[config.mk]
export PLATFORM = ihp-sg13g2
export DESIGN_NAME = shape_rasterizer
export DESIGN_NICKNAME = d
export VERILOG_FILES = /design/src/rtl/shape_raster_pkg.sv /design/src/rtl/raster_byte_reader.sv /design/src/rtl/shape_rasterizer.sv
export SDC_FILE = /design/constraint.sdc
export NUM_CORES = 1
export LEC_CHECK = 0
export ABC_CLOCK_PERIOD_IN_PS = 3100
export BUFFER_PORTS_ARGS = -buffer_cell sg13g2_buf_4
export CAP_MARGIN = 10
export CELL_PAD_IN_SITES_DETAIL_PLACEMENT = 1
export CELL_PAD_IN_SITES_GLOBAL_PLACEMENT = 1
export CORE_UTILIZATION = 49
export DETAILED_ROUTE_END_ITERATION = 8
export PLACE_DENSITY_LB_ADDON = 0.1
export REMOVE_ABC_BUFFERS = 1
export SETUP_SLACK_MARGIN = 0.5
export SLEW_MARGIN = 20
export SYNTH_ARGS = -nofsm -noshare
export SYNTH_HDL_FRONTEND = slang
export SYNTH_SLANG_ARGS = --single-unit
[constraint.sdc]
create_clock -name clk -period 3.1 [get_ports clk]
set_input_delay 0.62 -clock clk [delete_from_list [all_inputs] [get_ports clk]]
set_output_delay 0.62 -clock clk [all_outputs]
set_load 0.02 [all_outputs]
[src/rtl/shape_raster_pkg.sv]
// Shared definitions for the shape rasterizer slice.
//   raster_state_e  : top-level FSM states
//   BBOX_BYTES      : bytes per bounding-box record header (xmin, xmax, ymin, ymax)
//   DEFAULT_FB_BASE : default framebuffer base byte address
//   byte_sel()      : pick byte k (LSB = 0) out of a 32-bit word
package shape_raster_pkg;

  typedef enum logic [2:0] {
    IDLE,
    RD_COUNT,
    RD_BBOX,
    TEST,
    RD_COLOUR,
    WRITE,
    NEXT_PIXEL,
    DONE
  } raster_state_e;

  localparam int unsigned BBOX_BYTES      = 4;
  localparam logic [23:0] DEFAULT_FB_BASE = 24'h800000;

  function automatic logic [7:0] byte_sel(input logic [31:0] v, input logic [1:0] k);
    logic [31:0] t;
    t = v >> {k, 3'b000};
    return t[7:0];
  endfunction

endpackage

[src/rtl/raster_byte_reader.sv]
// Reads 1..4 consecutive bytes over a single-outstanding request/valid port.
//   go_i      : pulse (while idle) to start a burst at addr_i of nbytes_i bytes
//   rd_req_o  : held high until rd_valid_i; rd_addr_o stable meanwhile
//   done_o    : one-cycle pulse after the last byte has been captured
//   data_o    : captured bytes, first byte in [7:0]; held until the next go_i
module raster_byte_reader
  import shape_raster_pkg::*;
#(
  parameter int unsigned ADDR_W = 24
) (
  input  logic              clk,
  input  logic              rst,
  input  logic              go_i,
  input  logic [ADDR_W-1:0] addr_i,
  input  logic [2:0]        nbytes_i,
  output logic              rd_req_o,
  output logic [ADDR_W-1:0] rd_addr_o,
  input  logic              rd_valid_i,
  input  logic [7:0]        rd_data_i,
  output logic              done_o,
  output logic [31:0]       data_o
);

  logic              req_q, req_d;
  logic [ADDR_W-1:0] addr_q, addr_d;
  logic [2:0]        cnt_q, cnt_d;
  logic [2:0]        n_q, n_d;
  logic [31:0]       shreg_q, shreg_d;
  logic              done_q, done_d;

  always_comb begin
    req_d   = req_q;
    addr_d  = addr_q;
    cnt_d   = cnt_q;
    n_d     = n_q;
    shreg_d = shreg_q;
    done_d  = 1'b0;
    if (req_q) begin
      if (rd_valid_i) begin
        // Bytes enter at the top and shift down, so the first byte ends lowest.
        shreg_d = {rd_data_i, shreg_q[31:8]};
        addr_d  = addr_q + ADDR_W'(1);
        cnt_d   = cnt_q - 3'd1;
        if (cnt_q == 3'd1) begin
          req_d  = 1'b0;
          done_d = 1'b1;
        end
      end
    end else if (go_i) begin
      req_d   = 1'b1;
      addr_d  = addr_i;
      cnt_d   = nbytes_i;
      n_d     = nbytes_i;
      shreg_d = '0;
    end
  end

  always_ff @(posedge clk) begin
    if (rst) begin
      req_q   <= 1'b0;
      addr_q  <= '0;
      cnt_q   <= '0;
      n_q     <= '0;
      shreg_q <= '0;
      done_q  <= 1'b0;
    end else begin
      req_q   <= req_d;
      addr_q  <= addr_d;
      cnt_q   <= cnt_d;
      n_q     <= n_d;
      shreg_q <= shreg_d;
      done_q  <= done_d;
    end
  end

  always_comb begin
    case (n_q)
      3'd1:    data_o = {24'b0, shreg_q[31:24]};
      3'd2:    data_o = {16'b0, shreg_q[31:16]};
      3'd3:    data_o = {8'b0, shreg_q[31:8]};
      default: data_o = shreg_q;
    endcase
  end

  assign rd_req_o  = req_q;
  assign rd_addr_o = addr_q;
  assign done_o    = done_q;

endmodule

[src/rtl/shape_rasterizer.sv]
// Renders one frame of axis-aligned coloured boxes into a byte framebuffer.
// Scene memory: byte 0 = shape count N, then per shape xmin, xmax, ymin, ymax,
// colour (LSB first). Every pixel rescans all shapes; last matching shape wins.
//   start         : pulse to begin a frame (ignored while busy)
//   busy / done   : frame in progress / one-cycle completion pulse
//   rd_*          : byte read port (req held until valid)
//   wr_*          : byte write port (req held until ack)
module shape_rasterizer
  import shape_raster_pkg::*;
#(
  parameter int unsigned X_BITS       = 7,
  parameter int unsigned Y_BITS       = 7,
  parameter int unsigned COLOUR_BYTES = 3,
  parameter int unsigned ADDR_W       = 24,
  parameter logic [ADDR_W-1:0] FB_BASE = ADDR_W'(DEFAULT_FB_BASE),
  parameter logic [8*COLOUR_BYTES-1:0] BG_COLOUR = '0
) (
  input  logic              clk,
  input  logic              rst,
  input  logic              start,
  output logic              busy,
  output logic              done,
  output logic              rd_req,
  output logic [ADDR_W-1:0] rd_addr,
  input  logic              rd_valid,
  input  logic [7:0]        rd_data,
  output logic              wr_req,
  output logic [ADDR_W-1:0] wr_addr,
  output logic [7:0]        wr_data,
  input  logic              wr_ack
);

  localparam int unsigned       CW     = 8 * COLOUR_BYTES;
  localparam int unsigned       P_BITS = X_BITS + Y_BITS;
  localparam logic [ADDR_W-1:0] STRIDE = ADDR_W'(BBOX_BYTES + COLOUR_BYTES);
  localparam logic [2:0]        LAST_K = 3'(COLOUR_BYTES - 1);

  raster_state_e     state_q, state_d;
  logic [P_BITS-1:0] p_q, p_d;
  logic [7:0]        n_q, n_d;
  logic [7:0]        shape_q, shape_d;
  logic [ADDR_W-1:0] rec_q, rec_d;
  logic [ADDR_W-1:0] fb_q, fb_d;
  logic [CW-1:0]     acc_q, acc_d;
  logic [2:0]        k_q, k_d;
  logic              wr_req_q, wr_req_d;
  logic [ADDR_W-1:0] wr_addr_q, wr_addr_d;
  logic [7:0]        wr_data_q, wr_data_d;

  logic              rd_go;
  logic [ADDR_W-1:0] rd_go_addr;
  logic [2:0]        rd_go_n;
  logic              rd_done;
  logic [31:0]       rd_word;

  logic [31:0] x32, y32;
  logic        hit;
  logic        advance;
  logic [31:0] acc32;

  raster_byte_reader #(
    .ADDR_W(ADDR_W)
  ) u_reader (
    .clk        (clk),
    .rst        (rst),
    .go_i       (rd_go),
    .addr_i     (rd_go_addr),
    .nbytes_i   (rd_go_n),
    .rd_req_o   (rd_req),
    .rd_addr_o  (rd_addr),
    .rd_valid_i (rd_valid),
    .rd_data_i  (rd_data),
    .done_o     (rd_done),
    .data_o     (rd_word)
  );

  // Inclusive containment against the bbox just read (xmin, xmax, ymin, ymax).
  always_comb begin
    x32 = 32'(p_q[X_BITS-1:0]);
    y32 = 32'(p_q[P_BITS-1:X_BITS]);
    hit = (32'(rd_word[7:0])   <= x32) && (x32 <= 32'(rd_word[15:8])) &&
          (32'(rd_word[23:16]) <= y32) && (y32 <= 32'(rd_word[31:24]));
  end

  assign acc32 = 32'(acc_q);

  always_comb begin
    state_d    = state_q;
    p_d        = p_q;
    n_d        = n_q;
    shape_d    = shape_q;
    rec_d      = rec_q;
    fb_d       = fb_q;
    acc_d      = acc_q;
    k_d        = k_q;
    wr_req_d   = wr_req_q;
    wr_addr_d  = wr_addr_q;
    wr_data_d  = wr_data_q;
    rd_go      = 1'b0;
    rd_go_addr = '0;
    rd_go_n    = 3'd1;
    advance    = 1'b0;

    case (state_q)
      IDLE: begin
        if (start) begin
          p_d        = '0;
          shape_d    = '0;
          rec_d      = ADDR_W'(1);
          fb_d       = FB_BASE;
          acc_d      = BG_COLOUR;
          k_d        = '0;
          rd_go      = 1'b1;
          rd_go_addr = '0;
          rd_go_n    = 3'd1;
          state_d    = RD_COUNT;
        end
      end

      RD_COUNT: begin
        if (rd_done) begin
          n_d = rd_word[7:0];
          if (rd_word[7:0] == 8'd0) begin
            state_d = WRITE;
          end else begin
            rd_go      = 1'b1;
            rd_go_addr = rec_q;
            rd_go_n    = 3'd4;
            state_d    = RD_BBOX;
          end
        end
      end

      RD_BBOX: begin
        if (rd_done) state_d = TEST;
      end

      TEST: begin
        if (hit) begin
          rd_go      = 1'b1;
          rd_go_addr = rec_q + ADDR_W'(BBOX_BYTES);
          rd_go_n    = 3'(COLOUR_BYTES);
          state_d    = RD_COLOUR;
        end else begin
          advance = 1'b1;
        end
      end

      RD_COLOUR: begin
        if (rd_done) begin
          acc_d   = rd_word[CW-1:0];
          advance = 1'b1;
        end
      end

      WRITE: begin
        if (!wr_req_q) begin
          wr_req_d  = 1'b1;
          wr_addr_d = fb_q;
          wr_data_d = byte_sel(acc32, k_q[1:0]);
        end else if (wr_ack) begin
          fb_d = fb_q + ADDR_W'(1);
          if (k_q == LAST_K) begin
            wr_req_d = 1'b0;
            k_d      = '0;
            state_d  = NEXT_PIXEL;
          end else begin
            k_d       = k_q + 3'd1;
            wr_addr_d = fb_q + ADDR_W'(1);
            wr_data_d = byte_sel(acc32, k_q[1:0] + 2'd1);
          end
        end
      end

      NEXT_PIXEL: begin
        if (&p_q) begin
          state_d = DONE;
        end else begin
          p_d     = p_q + P_BITS'(1);
          shape_d = '0;
          rec_d   = ADDR_W'(1);
          acc_d   = BG_COLOUR;
          if (n_q == 8'd0) begin
            state_d = WRITE;
          end else begin
            rd_go      = 1'b1;
            rd_go_addr = ADDR_W'(1);
            rd_go_n    = 3'd4;
            state_d    = RD_BBOX;
          end
        end
      end

      DONE: state_d = IDLE;

      default: state_d = IDLE;
    endcase

    // Shared exit from TEST (miss) and RD_COLOUR: step to the next record by stride.
    if (advance) begin
      shape_d = shape_q + 8'd1;
      rec_d   = rec_q + STRIDE;
      if (shape_q + 8'd1 == n_q) begin
        state_d = WRITE;
      end else begin
        rd_go      = 1'b1;
        rd_go_addr = rec_q + STRIDE;
        rd_go_n    = 3'd4;
        state_d    = RD_BBOX;
      end
    end
  end

  always_ff @(posedge clk) begin
    if (rst) begin
      state_q   <= IDLE;
      p_q       <= '0;
      n_q       <= '0;
      shape_q   <= '0;
      rec_q     <= '0;
      fb_q      <= '0;
      acc_q     <= '0;
      k_q       <= '0;
      wr_req_q  <= 1'b0;
      wr_addr_q <= '0;
      wr_data_q <= '0;
    end else begin
      state_q   <= state_d;
      p_q       <= p_d;
      n_q       <= n_d;
      shape_q   <= shape_d;
      rec_q     <= rec_d;
      fb_q      <= fb_d;
      acc_q     <= acc_d;
      k_q       <= k_d;
      wr_req_q  <= wr_req_d;
      wr_addr_q <= wr_addr_d;
      wr_data_q <= wr_data_d;
    end
  end

  assign busy    = (state_q != IDLE) && (state_q != DONE);
  assign done    = (state_q == DONE);
  assign wr_req  = wr_req_q;
  assign wr_addr = wr_addr_q;
  assign wr_data = wr_data_q;

endmodule

==> results of run 1 <==
-- power groups by stage --
stage          registers (mW)  logic (mW)  clock network [mW]
4_1_cts                  3.95        1.79                2.29
3_3_place_gp             3.98        1.67                   0
3_5_place_dp             3.98        1.70                   0
5_1_grt                  3.97        2.13                2.38
6_report                 3.95        1.96                2.26
2_1_floorplan            4.06       0.864                   0
-- timing repair --
action / in CTS / in global routing
pin swaps: 12 / 26
setup buffers: 25 / 34
endpoints found under the setup margin: 98 / 85
gates resized for setup: 23 / 50
-- worst reg2reg max path, stage delays in order, from the launching register on --
cell      delay [ns]
dfrbpq_2        0.23
buf_1           0.13
nand2b_1        0.14
nor2_2          0.08
buf_2           0.10
a22oi_1         0.14
a21o_1          0.16
nand4_1         0.16
a221oi_1        0.13
buf_2           0.14
nand4_1         0.14
buf_2           0.13
buf_8           0.08
and2_2          0.11
buf_8           0.10
buf_1           0.08
a221oi_1        0.21
a221oi_1        0.12
-- per-layer routing --
layer,vias to the layer above,wire (µm),global-route usage
Metal3,341,27950,0.1843
Metal1,6895,-,-
Metal5,-,30,0
Metal2,6430,31980,0.2732
Metal4,5,1932,0.002697
-- stage by stage --
| step | cell area, µm² | utilization |
|---|---|---|
| 6_report | 29360 | 0.5643 |
| 5_1_grt | 29360 | 0.5643 |
| 4_1_cts | 28840 | 0.5543 |
| 3_5_place_dp | 27120 | 0.5211 |
| 3_3_place_gp | 27110 | 0.5210 |
| 2_1_floorplan | 24800 | - |
-- layout make-up --
type / instances / area share
Sequential cell: 205 / 0.3423
Tie cell: 205 / 0.05067
Inverter: 67 / 0.01242
Timing Repair Buffer: 305 / 0.1045
Clock buffer: 34 / 0.04808
Multi-Input combinational cell: 1336 / 0.4421
-- synthesized netlist by cell type --
master | instances | share of area
a21oi_2 | 2 | 0.0011
a21oi_1 | 176 | 0.062
buf_1 | 173 | 0.048
nor2b_1 | 43 | 0.015
nor4_2 | 3 | 0.0025
nor3_1 | 60 | 0.021
o21ai_1 | 174 | 0.061
nand3b_1 | 41 | 0.020
buf_2 | 54 | 0.019
nor2b_2 | 1 | 0.00049
nor2_2 | 5 | 0.0021
a22oi_1 | 65 | 0.027
buf_4 | 25 | 0.014
and4_1 | 10 | 0.0056
a21o_1 | 66 | 0.032
or3_1 | 8 | 0.0039
buf_16 | 1 | 0.0017
a221oi_1 | 44 | 0.025
nand3_1 | 64 | 0.022
nand4_1 | 24 | 0.010
nor4_1 | 11 | 0.0046
dfrbpq_1 | 205 | 0.39
or2_1 | 13 | 0.0045
nor2_1 | 180 | 0.050
xor2_1 | 22 | 0.012
and2_1 | 77 | 0.027
nand2_2 | 1 | 0.00042
inv_1 | 67 | 0.014
nand2_1 | 151 | 0.042
and3_1 | 24 | 0.012
nand2b_1 | 37 | 0.013
or4_1 | 2 | 0.0011
tiehi | 1 | 0.00028
mux2_1 | 9 | 0.0063
a21o_2 | 1 | 0.00056
buf_8 | 20 | 0.018
xnor2_1 | 22 | 0.012
-- sequential cells by signal, indices dropped and copies added (netlist names), 8 cells and up --
signal and cells:
n_q 8, wr_addr 24, shape_q 8, acc_q 24
u_reader.shreg_q 32, p_q 14, u_reader.rd_addr_o 24, fb_q 24
wr_data 8, rec_q 24
-- cells in the final DEF, fill, tap and decap left out, types with 67 or more instances in the layout --
cell	Yosys	routed
tiehi	1	205
dfrbpq_1	205	201
buf_1	173	192
nor2_1	180	179
a21oi_1	176	175
o21ai_1	174	174
nand2_1	151	149
buf_4	25	82
and2_1	77	75
inv_1	67	67
-- cell families (layout without fill, tap and decap cells) --
kind of cell,Yosys count,count (layout)
buffers and inverters,340,406
AO/OA/AOI/OAI,528,528
AND/OR/NAND/NOR,755,755
XOR/XNOR,44,44
multiplexers,9,9
flip-flops,205,205
other,1,205
-- worst paths after layout --
check,start,endpoint,slack (ns),cells after the start
max,u_reader.n_q[2]$_SDFFE_PP0P_,u_reader.rd_addr_o[5]$_SDFFE_PP0P_,0.60,17
min,acc_q[6]$_SDFFE_PP0P_,acc_q[6]$_SDFFE_PP0P_,0.29,2
max reg2reg,u_reader.n_q[2]$_SDFFE_PP0P_,u_reader.rd_addr_o[5]$_SDFFE_PP0P_,0.60,17
min reg2reg,acc_q[6]$_SDFFE_PP0P_,acc_q[6]$_SDFFE_PP0P_,0.29,2
==> metrics.txt, run 1 <==
# TYPE chip_impl_metric gauge
chip_impl_info{name="outcome",value="finished, final reports clean"} 1
chip_impl_metric{name="finClkSkew",unit="ns"} 0.009669
chip_impl_metric{name="n_antenna_cell",unit=""} 0
chip_impl_metric{name="ctsHoldBuffers",unit=""} 0
chip_impl_metric{name="achievable-frequency",unit="MHz"} 399.4
chip_impl_metric{name="die_width",unit="µm"} 265.1
chip_impl_metric{name="die_h",unit="µm"} 265.1
chip_impl_metric{name="route.detailed.wl_per_inst",unit="µm"} 28.76
chip_impl_metric{name="internal_power",unit="mW"} 6.020
chip_impl_metric{name="final_max_tran_viols",unit=""} 0
chip_impl_metric{name="hold_ws",unit="ns"} 0.2939
chip_impl_info{name="slowest_stage",value="dfrbpq_2"} 1
chip_impl_metric{name="synth_cell_types",unit=""} 37
chip_impl_metric{name="final-setup-viol-count",unit=""} 0
chip_impl_metric{name="design.final.nets",unit=""} 2164
chip_impl_metric{name="power.switching",unit="mW"} 2.144
chip_impl_info{name="critical_path_end_type",value="register"} 1
chip_impl_metric{name="multi_input_comb_area",unit="µm²"} 12980
chip_impl_metric{name="place_hpwl",unit="mm"} 47.54
chip_impl_metric{name="detail_route.iter0.violations",unit=""} 692
chip_impl_metric{name="synth_compound_area_frac",unit=""} 0.2082
chip_impl_metric{name="final.fill_count",unit=""} 3649
chip_impl_metric{name="finalWeightedCongestion",unit=""} 0.5013
chip_impl_metric{name="post_synth.cell_area_avg",unit="µm²"} 13.78
chip_impl_metric{name="via_count_of_the_first_global_routing_pass",unit=""} 13960
chip_impl_info{name="synth_comb_area_leader",value="simple AND/OR/NAND/NOR gates"} 1
chip_impl_metric{name="worst_slack",unit="ns"} 0.5962
chip_impl_metric{name="grt_start_max_net_pins",unit=""} 9
chip_impl_metric{name="regArea",unit="µm²"} 10050
chip_impl_metric{name="placement.setup.worst_slack",unit="ns"} 0.05272
chip_impl_metric{name="timing.critical_path.slowest_cell_delay",unit="ns"} 0.23
chip_impl_metric{name="rows",unit=""} 60
chip_impl_metric{name="remaining_drc_errors",unit=""} 0
chip_impl_metric{name="power.share.combinational",unit=""} 0.239
chip_impl_metric{name="placed_cells",unit=""} 2059
chip_impl_metric{name="cts.reportedPaths.clkPinSlew",unit="ns"} 0.03
chip_impl_info{name="hp-class",value="reg2reg"} 1
chip_impl_metric{name="cp.required",unit="ns"} 3.27
chip_impl_metric{name="drive_above_1_share",unit=""} 0.08550
chip_impl_metric{name="io_pins",unit=""} 73
chip_impl_info{name="cts-root-buf",value="buf_8"} 1
chip_impl_metric{name="netlist_area",unit="µm²"} 25940
chip_impl_metric{name="synth.area.mux_share",unit=""} 0.006296
chip_impl_metric{name="worst_slew_margin_rel",unit=""} 0.7813
chip_impl_metric{name="worstPathMaxFanout",unit=""} 8
chip_impl_metric{name="finalHoldViolations",unit=""} 0
chip_impl_info{name="critPathTopFamily",value="compound AO/OA/AOI/OAI gates"} 1
chip_impl_metric{name="setup-tns-final",unit="ns"} 0
chip_impl_metric{name="grt_first_pass_wirelength",unit="mm"} 95.28
chip_impl_info{name="cp-start-kind",value="register"} 1
chip_impl_metric{name="synthCells",unit=""} 1882
chip_impl_info{name="grt_setup_unrepaired",value="yes"} 1
chip_impl_metric{name="final.min_clock_period",unit="ns"} 2.504
chip_impl_metric{name="postSynthRegisterBits",unit=""} 205
chip_impl_metric{name="timing.final.crit_share",unit=""} 0.8077
chip_impl_metric{name="synth_seq_area_share",unit=""} 0.3872
chip_impl_metric{name="antenna_violating_nets_post_route",unit=""} 0
chip_impl_metric{name="clk_buf_depth",unit=""} 3
chip_impl_info{name="cp_cell_sequence",value="buf_1 > nand2b_1 > nor2_2 > buf_2 > a22oi_1 > a21o_1 > nand4_1 > a221oi_1 > buf_2 > nand4_1 > buf_2 > buf_8 > and2_2 > buf_8 > buf_1 > a221oi_1 > a221oi_1"} 1
chip_impl_metric{name="antenna_found_initial",unit=""} 0
chip_impl_metric{name="numClockSinks",unit=""} 205
chip_impl_info{name="cts_tree",value="done"} 1
chip_impl_metric{name="numCtsBuffers",unit=""} 31
chip_impl_metric{name="max_cap_viol_count",unit=""} 0
chip_impl_metric{name="pins_over_their_fanout_limit",unit=""} 0
chip_impl_metric{name="floorplan.core_area",unit="µm²"} 52040
chip_impl_metric{name="vdd_ir_drop_max",unit="V"} 0.005899
chip_impl_metric{name="cp.buffers_inverters",unit=""} 7
chip_impl_metric{name="taps",unit=""} 0
chip_impl_metric{name="portion_of_total_power_attributed_to_sequential_cells",unit=""} 0.484
chip_impl_metric{name="route.detailed.vias_per_inst",unit=""} 6.353
chip_impl_metric{name="power.density_cell_area",unit="nW/µm²"} 278.1
chip_impl_metric{name="start_util",unit=""} 0.4985
chip_impl_metric{name="globalRouteOverflowTotal",unit=""} 0
chip_impl_metric{name="clk-insertion-delay-late",unit="ns"} 0.31
chip_impl_metric{name="worstPathArrival",unit="ns"} 2.67
chip_impl_metric{name="grt_util_all_layers",unit=""} 0.1130
chip_impl_metric{name="final_cells",unit=""} 2152
chip_impl_metric{name="io_buffer_count",unit=""} 72
chip_impl_metric{name="switching_share",unit=""} 0.2625
chip_impl_metric{name="syn2layout_area_growth",unit="%"} 13.19
chip_impl_metric{name="synthesis.yosys.warnings",unit=""} 1
chip_impl_metric{name="die_outline_area",unit="µm²"} 70270
chip_impl_metric{name="finalPower",unit="mW"} 8.165
chip_impl_metric{name="post_synthesis_share_of_cell_area_spent_on_and_or_nand_and_nor_gates",unit=""} 0.2581
chip_impl_info{name="worstSetupPathType",value="reg2reg"} 1
chip_impl_metric{name="htree_levels",unit=""} 2
chip_impl_metric{name="first_pass_iters",unit=""} 6
chip_impl_metric{name="power.clock.fraction",unit=""} 0.277
chip_impl_metric{name="synth_xor_area_frac",unit=""} 0.02462
chip_impl_metric{name="worst_margin_pin_slew",unit="ns"} 0.5483
chip_impl_metric{name="via_count",unit=""} 13670
chip_impl_metric{name="wire_length_after_detailed_routing",unit="mm"} 61.89
chip_impl_metric{name="power.static_leakage",unit="nW"} 1345
Note: power is estimated with default switching activity, not from simulation.
==> run 2, diff against run 1 <==
Settings changed: ABC_CLOCK_PERIOD_IN_PS 3100 to 2300, CORE_UTILIZATION 49 to 44.
Clock period 3.1 ns to 2.3 ns, I/O delays scaled along.
==> run 2 against run 1 <==
  * The run now ends with negative setup slack unresolved
  * Routed wire length up 4.8%
  * Critical path depth up 1
  * Combinational power up 80%
  * Hold slack better by 0.0016 ns
  * Setup slack worse by 0.75 ns
  * Clock-buffer cell count unchanged
  * Sequential share of layout area down 2.8 points
  * Power up 46%
  * Non-clock buffer count up 148
  * Sequential power up 35%
  * Critical path type unchanged
  * Critical endpoint is now rec_q[6]$_SDFFE_PP0P_
==> metrics.txt, run 2 (synthesis results as in run 1) <==
# TYPE chip_impl_metric gauge
chip_impl_metric{name="clk_buf_depth",unit=""} 3
chip_impl_metric{name="route.detailed.vias_per_inst",unit=""} 6.162
chip_impl_metric{name="design.final.nets",unit=""} 2312
chip_impl_info{name="hp-class",value="reg2reg"} 1
chip_impl_metric{name="final.fill_count",unit=""} 3994
chip_impl_info{name="violated_checks",value="negative setup slack"} 1
chip_impl_info{name="layout.cells.most_common",value="buf_1"} 1
chip_impl_metric{name="start_util",unit=""} 0.4494
chip_impl_metric{name="dr_wl_metal4",unit="mm"} 2.404
chip_impl_metric{name="cts.reportedPaths.clkPinSlew",unit="ns"} 0.03
chip_impl_metric{name="die_width",unit="µm"} 277.8
chip_impl_metric{name="route.detailed.wl_per_inst",unit="µm"} 28.20
chip_impl_metric{name="antenna_violating_nets_post_route",unit=""} 0
chip_impl_info{name="cp-start-kind",value="register"} 1
chip_impl_metric{name="worst_slack",unit="ns"} -0.1533
chip_impl_info{name="min-delay-start",value="acc_q[4]$_SDFFE_PP0P_"} 1
chip_impl_metric{name="wire_length_after_detailed_routing",unit="mm"} 64.87
chip_impl_metric{name="syn2layout_area_growth",unit="%"} 23.23
chip_impl_metric{name="grt_start_max_net_pins",unit=""} 9
chip_impl_metric{name="die_outline_area",unit="µm²"} 77180
chip_impl_metric{name="setup-tns-final",unit="ns"} -7.269
chip_impl_metric{name="largest_register_ff_count",unit=""} 32
chip_impl_info{name="worstSetupPathType",value="reg2reg"} 1
chip_impl_info{name="r2r-start",value="u_reader.n_q[2]$_SDFFE_PP0P_"} 1
chip_impl_metric{name="drive_above_1_share",unit=""} 0.1548
chip_impl_metric{name="io_pins",unit=""} 73
chip_impl_info{name="cts_tree",value="done"} 1
chip_impl_metric{name="pins_over_their_fanout_limit",unit=""} 0
chip_impl_metric{name="detailed_place.area",unit="µm²"} 28480
chip_impl_info{name="grt_setup_unrepaired",value="yes"} 1
chip_impl_metric{name="achievable-frequency",unit="MHz"} 407.6
chip_impl_metric{name="cp.required",unit="ns"} 2.47
chip_impl_metric{name="vdd_ir_drop_max",unit="V"} 0.02962
chip_impl_metric{name="place_hpwl",unit="mm"} 49.79
chip_impl_info{name="critical_path_end_type",value="register"} 1
chip_impl_metric{name="metal2Wirelength",unit="mm"} 32.97
chip_impl_metric{name="design_area",unit="µm²"} 31970
chip_impl_metric{name="multi_input_comb_area",unit="µm²"} 13380
chip_impl_metric{name="numClockSinks",unit=""} 205
chip_impl_metric{name="regArea",unit="µm²"} 10060
chip_impl_info{name="most_frequent_cells_in_the_layout",value="buf_1, tiehi, dfrbpq_1"} 1
chip_impl_metric{name="final.min_clock_period",unit="ns"} 2.453
chip_impl_metric{name="die_h",unit="µm"} 277.8
chip_impl_metric{name="detail_route.iter0.violations",unit=""} 836
chip_impl_metric{name="htree_levels",unit=""} 2
chip_impl_metric{name="grt_first_pass_wirelength",unit="mm"} 99.99
chip_impl_metric{name="timing.final.crit_share",unit=""} 1.067
chip_impl_metric{name="worst_margin_pin_slew",unit="ns"} 0.4924
chip_impl_metric{name="rows",unit=""} 63
chip_impl_info{name="largest_register",value="u_reader.shreg_q"} 1
chip_impl_metric{name="n_antenna_cell",unit=""} 0
chip_impl_metric{name="placement.setup.worst_slack",unit="ns"} -0.1998
chip_impl_metric{name="antenna_found_initial",unit=""} 0
chip_impl_metric{name="finalPower",unit="mW"} 11.92
chip_impl_metric{name="numCtsBuffers",unit=""} 31
chip_impl_info{name="reg2reg_capture_point",value="rec_q[6]$_SDFFE_PP0P_"} 1
chip_impl_metric{name="worst_hold_path.num_cells",unit=""} 2
chip_impl_metric{name="max_cap_viol_count",unit=""} 0
chip_impl_metric{name="final_max_tran_viols",unit=""} 0
chip_impl_metric{name="globalRouteOverflowTotal",unit=""} 0
chip_impl_metric{name="power.density_cell_area",unit="nW/µm²"} 373.0
chip_impl_metric{name="remaining_drc_errors",unit=""} 0
chip_impl_metric{name="slack_of_the_worst_reg_to_reg_path",unit="ns"} -0.15
chip_impl_metric{name="placed_cells",unit=""} 2195
chip_impl_metric{name="finish.utilization",unit=""} 0.5538
chip_impl_metric{name="taps",unit=""} 0
chip_impl_metric{name="grt_util_all_layers",unit=""} 0.1073
chip_impl_metric{name="floorplan.core_area",unit="µm²"} 57730
chip_impl_metric{name="worst_slew_margin_rel",unit=""} 0.8036
chip_impl_metric{name="via_count_of_the_first_global_routing_pass",unit=""} 14610
chip_impl_metric{name="clk-insertion-delay-late",unit="ns"} 0.32
chip_impl_metric{name="worstPathArrival",unit="ns"} 2.63
chip_impl_metric{name="final_cells",unit=""} 2300
chip_impl_metric{name="first_pass_iters",unit=""} 5
chip_impl_metric{name="finalHoldViolations",unit=""} 0
chip_impl_metric{name="finClkSkew",unit="ns"} 0.02200
chip_impl_metric{name="worstPathMaxFanout",unit=""} 8
chip_impl_metric{name="power.static_leakage",unit="nW"} 1573
chip_impl_metric{name="worst_r2r_path_depth",unit=""} 18
chip_impl_info{name="endpoint_worst_hold",value="acc_q[4]$_SDFFE_PP0P_"} 1
chip_impl_info{name="outcome",value="complete, but fails checks"} 1
chip_impl_metric{name="finalWeightedCongestion",unit=""} 0.4999
chip_impl_metric{name="via_count",unit=""} 14170
chip_impl_metric{name="final-setup-viol-count",unit=""} 95
chip_impl_metric{name="io_buffer_count",unit=""} 72
chip_impl_info{name="cts-root-buf",value="buf_8"} 1
chip_impl_metric{name="hold_ws",unit="ns"} 0.2954
chip_impl_metric{name="routed-wl-metal3",unit="mm"} 29.42
==> run 2: cell types whose count changed in the layout (fill, tap and decap cells not counted), moves of 8 or more <==
| cell | previous run | this run |
|---|---|---|
| a21oi_1 | 175 | 135 |
| a21oi_2 | 3 | 43 |
| buf_1 | 192 | 253 |
| buf_2 | 20 | 49 |
| buf_8 | 15 | 66 |
| nand2_1 | 149 | 139 |
| nand2_2 | 3 | 13 |
| nor2_1 | 179 | 161 |
| nor2_2 | 6 | 24 |
| nor3_1 | 60 | 52 |
| nor3_2 | 0 | 8 |
==> run 2: worst max-delay path: stages, from the launching register on <==
cell and delay [ns]:
dfrbpq_2 0.19, buf_8 0.09, buf_2 0.11, nor2b_1 0.16
a221oi_1 0.20, a21oi_1 0.16, nand4_1 0.16, a221oi_1 0.14
buf_2 0.14, buf_1 0.08, nand3_1 0.10, buf_1 0.10
a221oi_1 0.16, buf_2 0.15, buf_8 0.10, buf_8 0.08
a21o_1 0.07, a22oi_1 0.06, nor2_1 0.07
==> run 2: what timing repair did <==
action,4_1_cts,5_1_grt
pin swaps,78,59
resized for setup,121,124
setup endpoints to repair,141,159
setup buffers,46,25
hold buffers,0,0
==> run 2: worst max path at each step <==
stage,start,endpoint,slack (ns),depth (start not counted)
2_1_floorplan,u_reader.n_q[2]$_SDFFE_PP0P_,rec_q[10]$_SDFFE_PP0P_,-0.94,11
3_3_place_gp,u_reader.n_q[1]$_SDFFE_PP0P_,u_reader.rd_addr_o[18]$_SDFFE_PP0P_,-0.16,14
3_5_place_dp,u_reader.n_q[0]$_SDFFE_PP0P_,u_reader.rd_addr_o[18]$_SDFFE_PP0P_,-0.20,15
4_1_cts,u_reader.n_q[2]$_SDFFE_PP0P_,rec_q[6]$_SDFFE_PP0P_,-0.02,17
5_1_grt,u_reader.n_q[2]$_SDFFE_PP0P_,rec_q[3]$_SDFFE_PP0P_,-0.35,18
6_report,u_reader.n_q[2]$_SDFFE_PP0P_,rec_q[6]$_SDFFE_PP0P_,-0.15,18
==> run 2: layout make-up <==
class,count,area share
multi-input combinational,1336,0.4185
sequential,205,0.3147
timing repair buffer,453,0.1647
tie,205,0.04654
clock buffer,34,0.04416
inverter,67,0.01141
==> run 2: report_power, final <==
part | internal (mW) | switching [mW]
sequential | 5.16 | 0.169
combinational | 1.68 | 1.85
clock | 1.95 | 1.11
==> run 2: layer usage <==
| layer | share of wire | track usage |
|---|---|---|
| Metal5 | 0.0011 | 0 |
| Metal2 | 0.51 | 0.2555 |
| Metal3 | 0.45 | 0.1778 |
| Metal4 | 0.037 | 0.003179 |
==> run 3, diff against run 2 <==
Settings changed: CORE_MARGIN set to 20.
==> run 3 against run 2 <==
  * The flow still finishes with violations (negative setup slack)
  * Sequential cell count is the same
  * Clock skew fell by 0.0048 ns
  * Combinational power barely moved
  * Sequential power barely moved
  * Hold slack better by 0.0051 ns
  * Global-route usage shrank 0.60 points
  * Critical path type unchanged
  * Highest routed layer is now Metal4
==> metrics.txt, run 3 (synthesis results as in run 1) <==
# TYPE chip_impl_metric gauge
chip_impl_info{name="outcome",value="complete, but fails checks"} 1
chip_impl_info{name="violated_checks",value="negative setup slack"} 1
chip_impl_info{name="largest_register",value="u_reader.shreg_q"} 1
chip_impl_metric{name="finalHoldViolations",unit=""} 0
chip_impl_metric{name="place_hpwl",unit="mm"} 49.23
chip_impl_metric{name="remaining_drc_errors",unit=""} 0
chip_impl_metric{name="cts.reportedPaths.clkPinSlew",unit="ns"} 0.03
chip_impl_info{name="cts_tree",value="done"} 1
chip_impl_metric{name="finish.utilization",unit=""} 0.5533
chip_impl_metric{name="die_width",unit="µm"} 282.8
chip_impl_metric{name="floorplan.core_area",unit="µm²"} 57730
chip_impl_metric{name="finClkSkew",unit="ns"} 0.01716
chip_impl_metric{name="via_count",unit=""} 14140
chip_impl_metric{name="worst_slew_margin_rel",unit=""} 0.8403
chip_impl_metric{name="worstPathArrival",unit="ns"} 2.59
chip_impl_metric{name="globalRouteOverflowTotal",unit=""} 0
chip_impl_metric{name="syn2layout_area_growth",unit="%"} 23.12
chip_impl_info{name="hp-class",value="reg2reg"} 1
chip_impl_metric{name="first_pass_iters",unit=""} 5
chip_impl_metric{name="design.final.nets",unit=""} 2323
chip_impl_metric{name="worst_r2r_path_depth",unit=""} 18
chip_impl_metric{name="power.static_leakage",unit="nW"} 1567
chip_impl_metric{name="route.detailed.wl_per_inst",unit="µm"} 27.83
chip_impl_metric{name="antenna_found_initial",unit=""} 0
chip_impl_metric{name="grt_first_pass_wirelength",unit="mm"} 98.63
chip_impl_info{name="endpoint_worst_hold",value="acc_q[8]$_SDFFE_PP0P_"} 1
chip_impl_info{name="cp_cell_sequence",value="buf_8 > nor2_2 > buf_8 > o21ai_1 > a221oi_1 > or4_1 > a21o_1 > nand3_1 > buf_4 > buf_2 > buf_1 > nand3_1 > a221oi_1 > buf_4 > buf_8 > a21o_1 > a22oi_1 > nor2_1"} 1
chip_impl_info{name="r2r-start",value="u_reader.n_q[0]$_SDFFE_PP0P_"} 1
chip_impl_metric{name="design_area",unit="µm²"} 31940
chip_impl_metric{name="final.min_clock_period",unit="ns"} 2.419
chip_impl_metric{name="ctsHoldBuffers",unit=""} 0
chip_impl_metric{name="die_outline_area",unit="µm²"} 79980
chip_impl_metric{name="achievable-frequency",unit="MHz"} 413.5
chip_impl_metric{name="io_pins",unit=""} 73
chip_impl_metric{name="cp.buffers_inverters",unit=""} 7
chip_impl_info{name="reg2reg_capture_point",value="rec_q[10]$_SDFFE_PP0P_"} 1
chip_impl_metric{name="antenna_violating_nets_post_route",unit=""} 0
chip_impl_metric{name="worstPathMaxFanout",unit=""} 8
chip_impl_metric{name="max_cap_viol_count",unit=""} 0
chip_impl_metric{name="worst_hold_path.num_cells",unit=""} 2
chip_impl_info{name="cts-root-buf",value="buf_8"} 1
chip_impl_info{name="layout.cells.most_common",value="buf_1"} 1
chip_impl_metric{name="worst_margin_pin_slew",unit="ns"} 0.4004
chip_impl_metric{name="taps",unit=""} 0
chip_impl_metric{name="grt_start_max_net_pins",unit=""} 9
chip_impl_metric{name="route.detailed.vias_per_inst",unit=""} 6.119
chip_impl_metric{name="finalPower",unit="mW"} 11.91
chip_impl_metric{name="via_count_of_the_first_global_routing_pass",unit=""} 14460
chip_impl_info{name="critPathTopFamily",value="compound AO/OA/AOI/OAI gates"} 1
chip_impl_metric{name="rows",unit=""} 63
chip_impl_info{name="cp-start-kind",value="register"} 1
chip_impl_metric{name="drive_above_1_share",unit=""} 0.1467
chip_impl_info{name="critical_path_end_type",value="register"} 1
chip_impl_info{name="most_frequent_cells_in_the_layout",value="buf_1, tiehi, dfrbpq_1"} 1
chip_impl_metric{name="cp.required",unit="ns"} 2.48
chip_impl_info{name="grt_setup_unrepaired",value="yes"} 1
chip_impl_metric{name="io_buffer_count",unit=""} 72
chip_impl_metric{name="final.fill_count",unit=""} 4041
chip_impl_metric{name="grt_util_all_layers",unit=""} 0.1012
chip_impl_metric{name="wire_length_after_detailed_routing",unit="mm"} 64.32
chip_impl_info{name="slowest_stage",value="dfrbpq_2"} 1
chip_impl_info{name="min-delay-start",value="acc_q[8]$_SDFFE_PP0P_"} 1
chip_impl_metric{name="detailed_place.area",unit="µm²"} 28570
chip_impl_metric{name="finalWeightedCongestion",unit=""} 0.4897
chip_impl_metric{name="numClockSinks",unit=""} 205
chip_impl_metric{name="pins_over_their_fanout_limit",unit=""} 0
chip_impl_info{name="critical_path.most_common_cell",value="buf_8"} 1
chip_impl_metric{name="detail_route.iter0.violations",unit=""} 739
chip_impl_metric{name="n_antenna_cell",unit=""} 0
chip_impl_metric{name="slack_of_the_worst_reg_to_reg_path",unit="ns"} -0.12
chip_impl_metric{name="largest_register_ff_count",unit=""} 32
chip_impl_metric{name="vdd_ir_drop_max",unit="V"} 0.008559
chip_impl_metric{name="clk_buf_depth",unit=""} 3
chip_impl_metric{name="final_max_tran_viols",unit=""} 0
chip_impl_metric{name="die_h",unit="µm"} 282.8
chip_impl_metric{name="clk-insertion-delay-late",unit="ns"} 0.32
chip_impl_metric{name="numCtsBuffers",unit=""} 31
chip_impl_metric{name="timing.final.crit_share",unit=""} 1.052
chip_impl_metric{name="htree_levels",unit=""} 2
chip_impl_metric{name="timing.critical_path.slowest_cell_delay",unit="ns"} 0.23
chip_impl_metric{name="power.density_cell_area",unit="nW/µm²"} 373.0
chip_impl_metric{name="worst_slack",unit="ns"} -0.1186
chip_impl_metric{name="final-setup-viol-count",unit=""} 48
chip_impl_metric{name="start_util",unit=""} 0.4494
chip_impl_info{name="worstSetupPathType",value="reg2reg"} 1
## run 3: changes by cell type in the layout (fill, tap and decap cells not counted), moves of 6 or more
cell,delta
a21oi_1,+19
buf_1,-6
nand2_2,-7
nor2_1,+9
nor2_2,-9
buf_4,+8
buf_2,+11
a21oi_2,-19
nand2_1,+7
## run 3: worst max-delay path by stage
stage	to	slack (ns)	startpoint	cells after the start
floorplan	rec_q[10]$_SDFFE_PP0P_	-0.94	u_reader.n_q[2]$_SDFFE_PP0P_	11
global placement	u_reader.rd_addr_o[7]$_SDFFE_PP0P_	-0.12	u_reader.n_q[0]$_SDFFE_PP0P_	14
detailed placement	u_reader.rd_addr_o[7]$_SDFFE_PP0P_	-0.14	u_reader.n_q[0]$_SDFFE_PP0P_	14
CTS	u_reader.rd_addr_o[7]$_SDFFE_PP0P_	0.04	u_reader.n_q[2]$_SDFFE_PP0P_	16
global route	shape_q[5]$_SDFFE_PP0P_	-0.20	u_reader.n_q[0]$_SDFFE_PP0P_	18
finish	rec_q[10]$_SDFFE_PP0P_	-0.12	u_reader.n_q[0]$_SDFFE_PP0P_	18
## run 3: final cells by class
| type | count | area, µm² | share of cell area |
|---|---|---|---|
| Clock buffer | 34 | 1412 | 0.04420 |
| Inverter | 67 | 364.7 | 0.01142 |
| Multi-Input combinational cell | 1336 | 13210 | 0.4135 |
| Sequential cell | 205 | 10060 | 0.3149 |
| Tie cell | 205 | 1488 | 0.04659 |
| Timing Repair Buffer | 464 | 5411 | 0.1694 |
## run 3: per-stage QoR
step                hold slack, ns  TNS (ns)  setup slack (ns)  cells
detailed placement          0.2945    -3.372           -0.1372   2189
CTS                         0.3005         0           0.03801   2255
global route                0.3095    -10.56           -0.2005   2311
global placement            0.2915   -0.5889           -0.1193   2189
finish                      0.3005    -2.465           -0.1186   2311
floorplan                   0.2669    -82.02           -0.9424   1813
## run 3: power by group
group	switching (mW)	internal (mW)	total [mW]
Combinational	1.82	1.72	3.53
Clock	1.10	1.95	3.05
Sequential	0.163	5.16	5.32
## run 3: layer usage
metal   wire length (µm)  up-vias  global-route usage
Metal1                 -     7228                   -
Metal2             33920     6612              0.2461
Metal3             28770      302              0.1657
Metal4              1626        0            0.001504
Metal5                 0        -                   0
## run 3: repair_timing
item	4_1_cts	5_1_grt
endpoints found under the setup margin	136	166
pin swaps	66	74
gates resized for setup	98	109
hold endpoints to repair	0	0
setup buffers	32	56
## run 3: worst min-delay path, delay by kind of cell, from the launching register on
| family | cells | cell delay, ns |
|---|---|---|
| AND/OR/NAND/NOR | 1 | 0.04 |
| AO/OA/AOI/OAI | 1 | 0.05 |
| flip-flops | 1 | 0.18 |
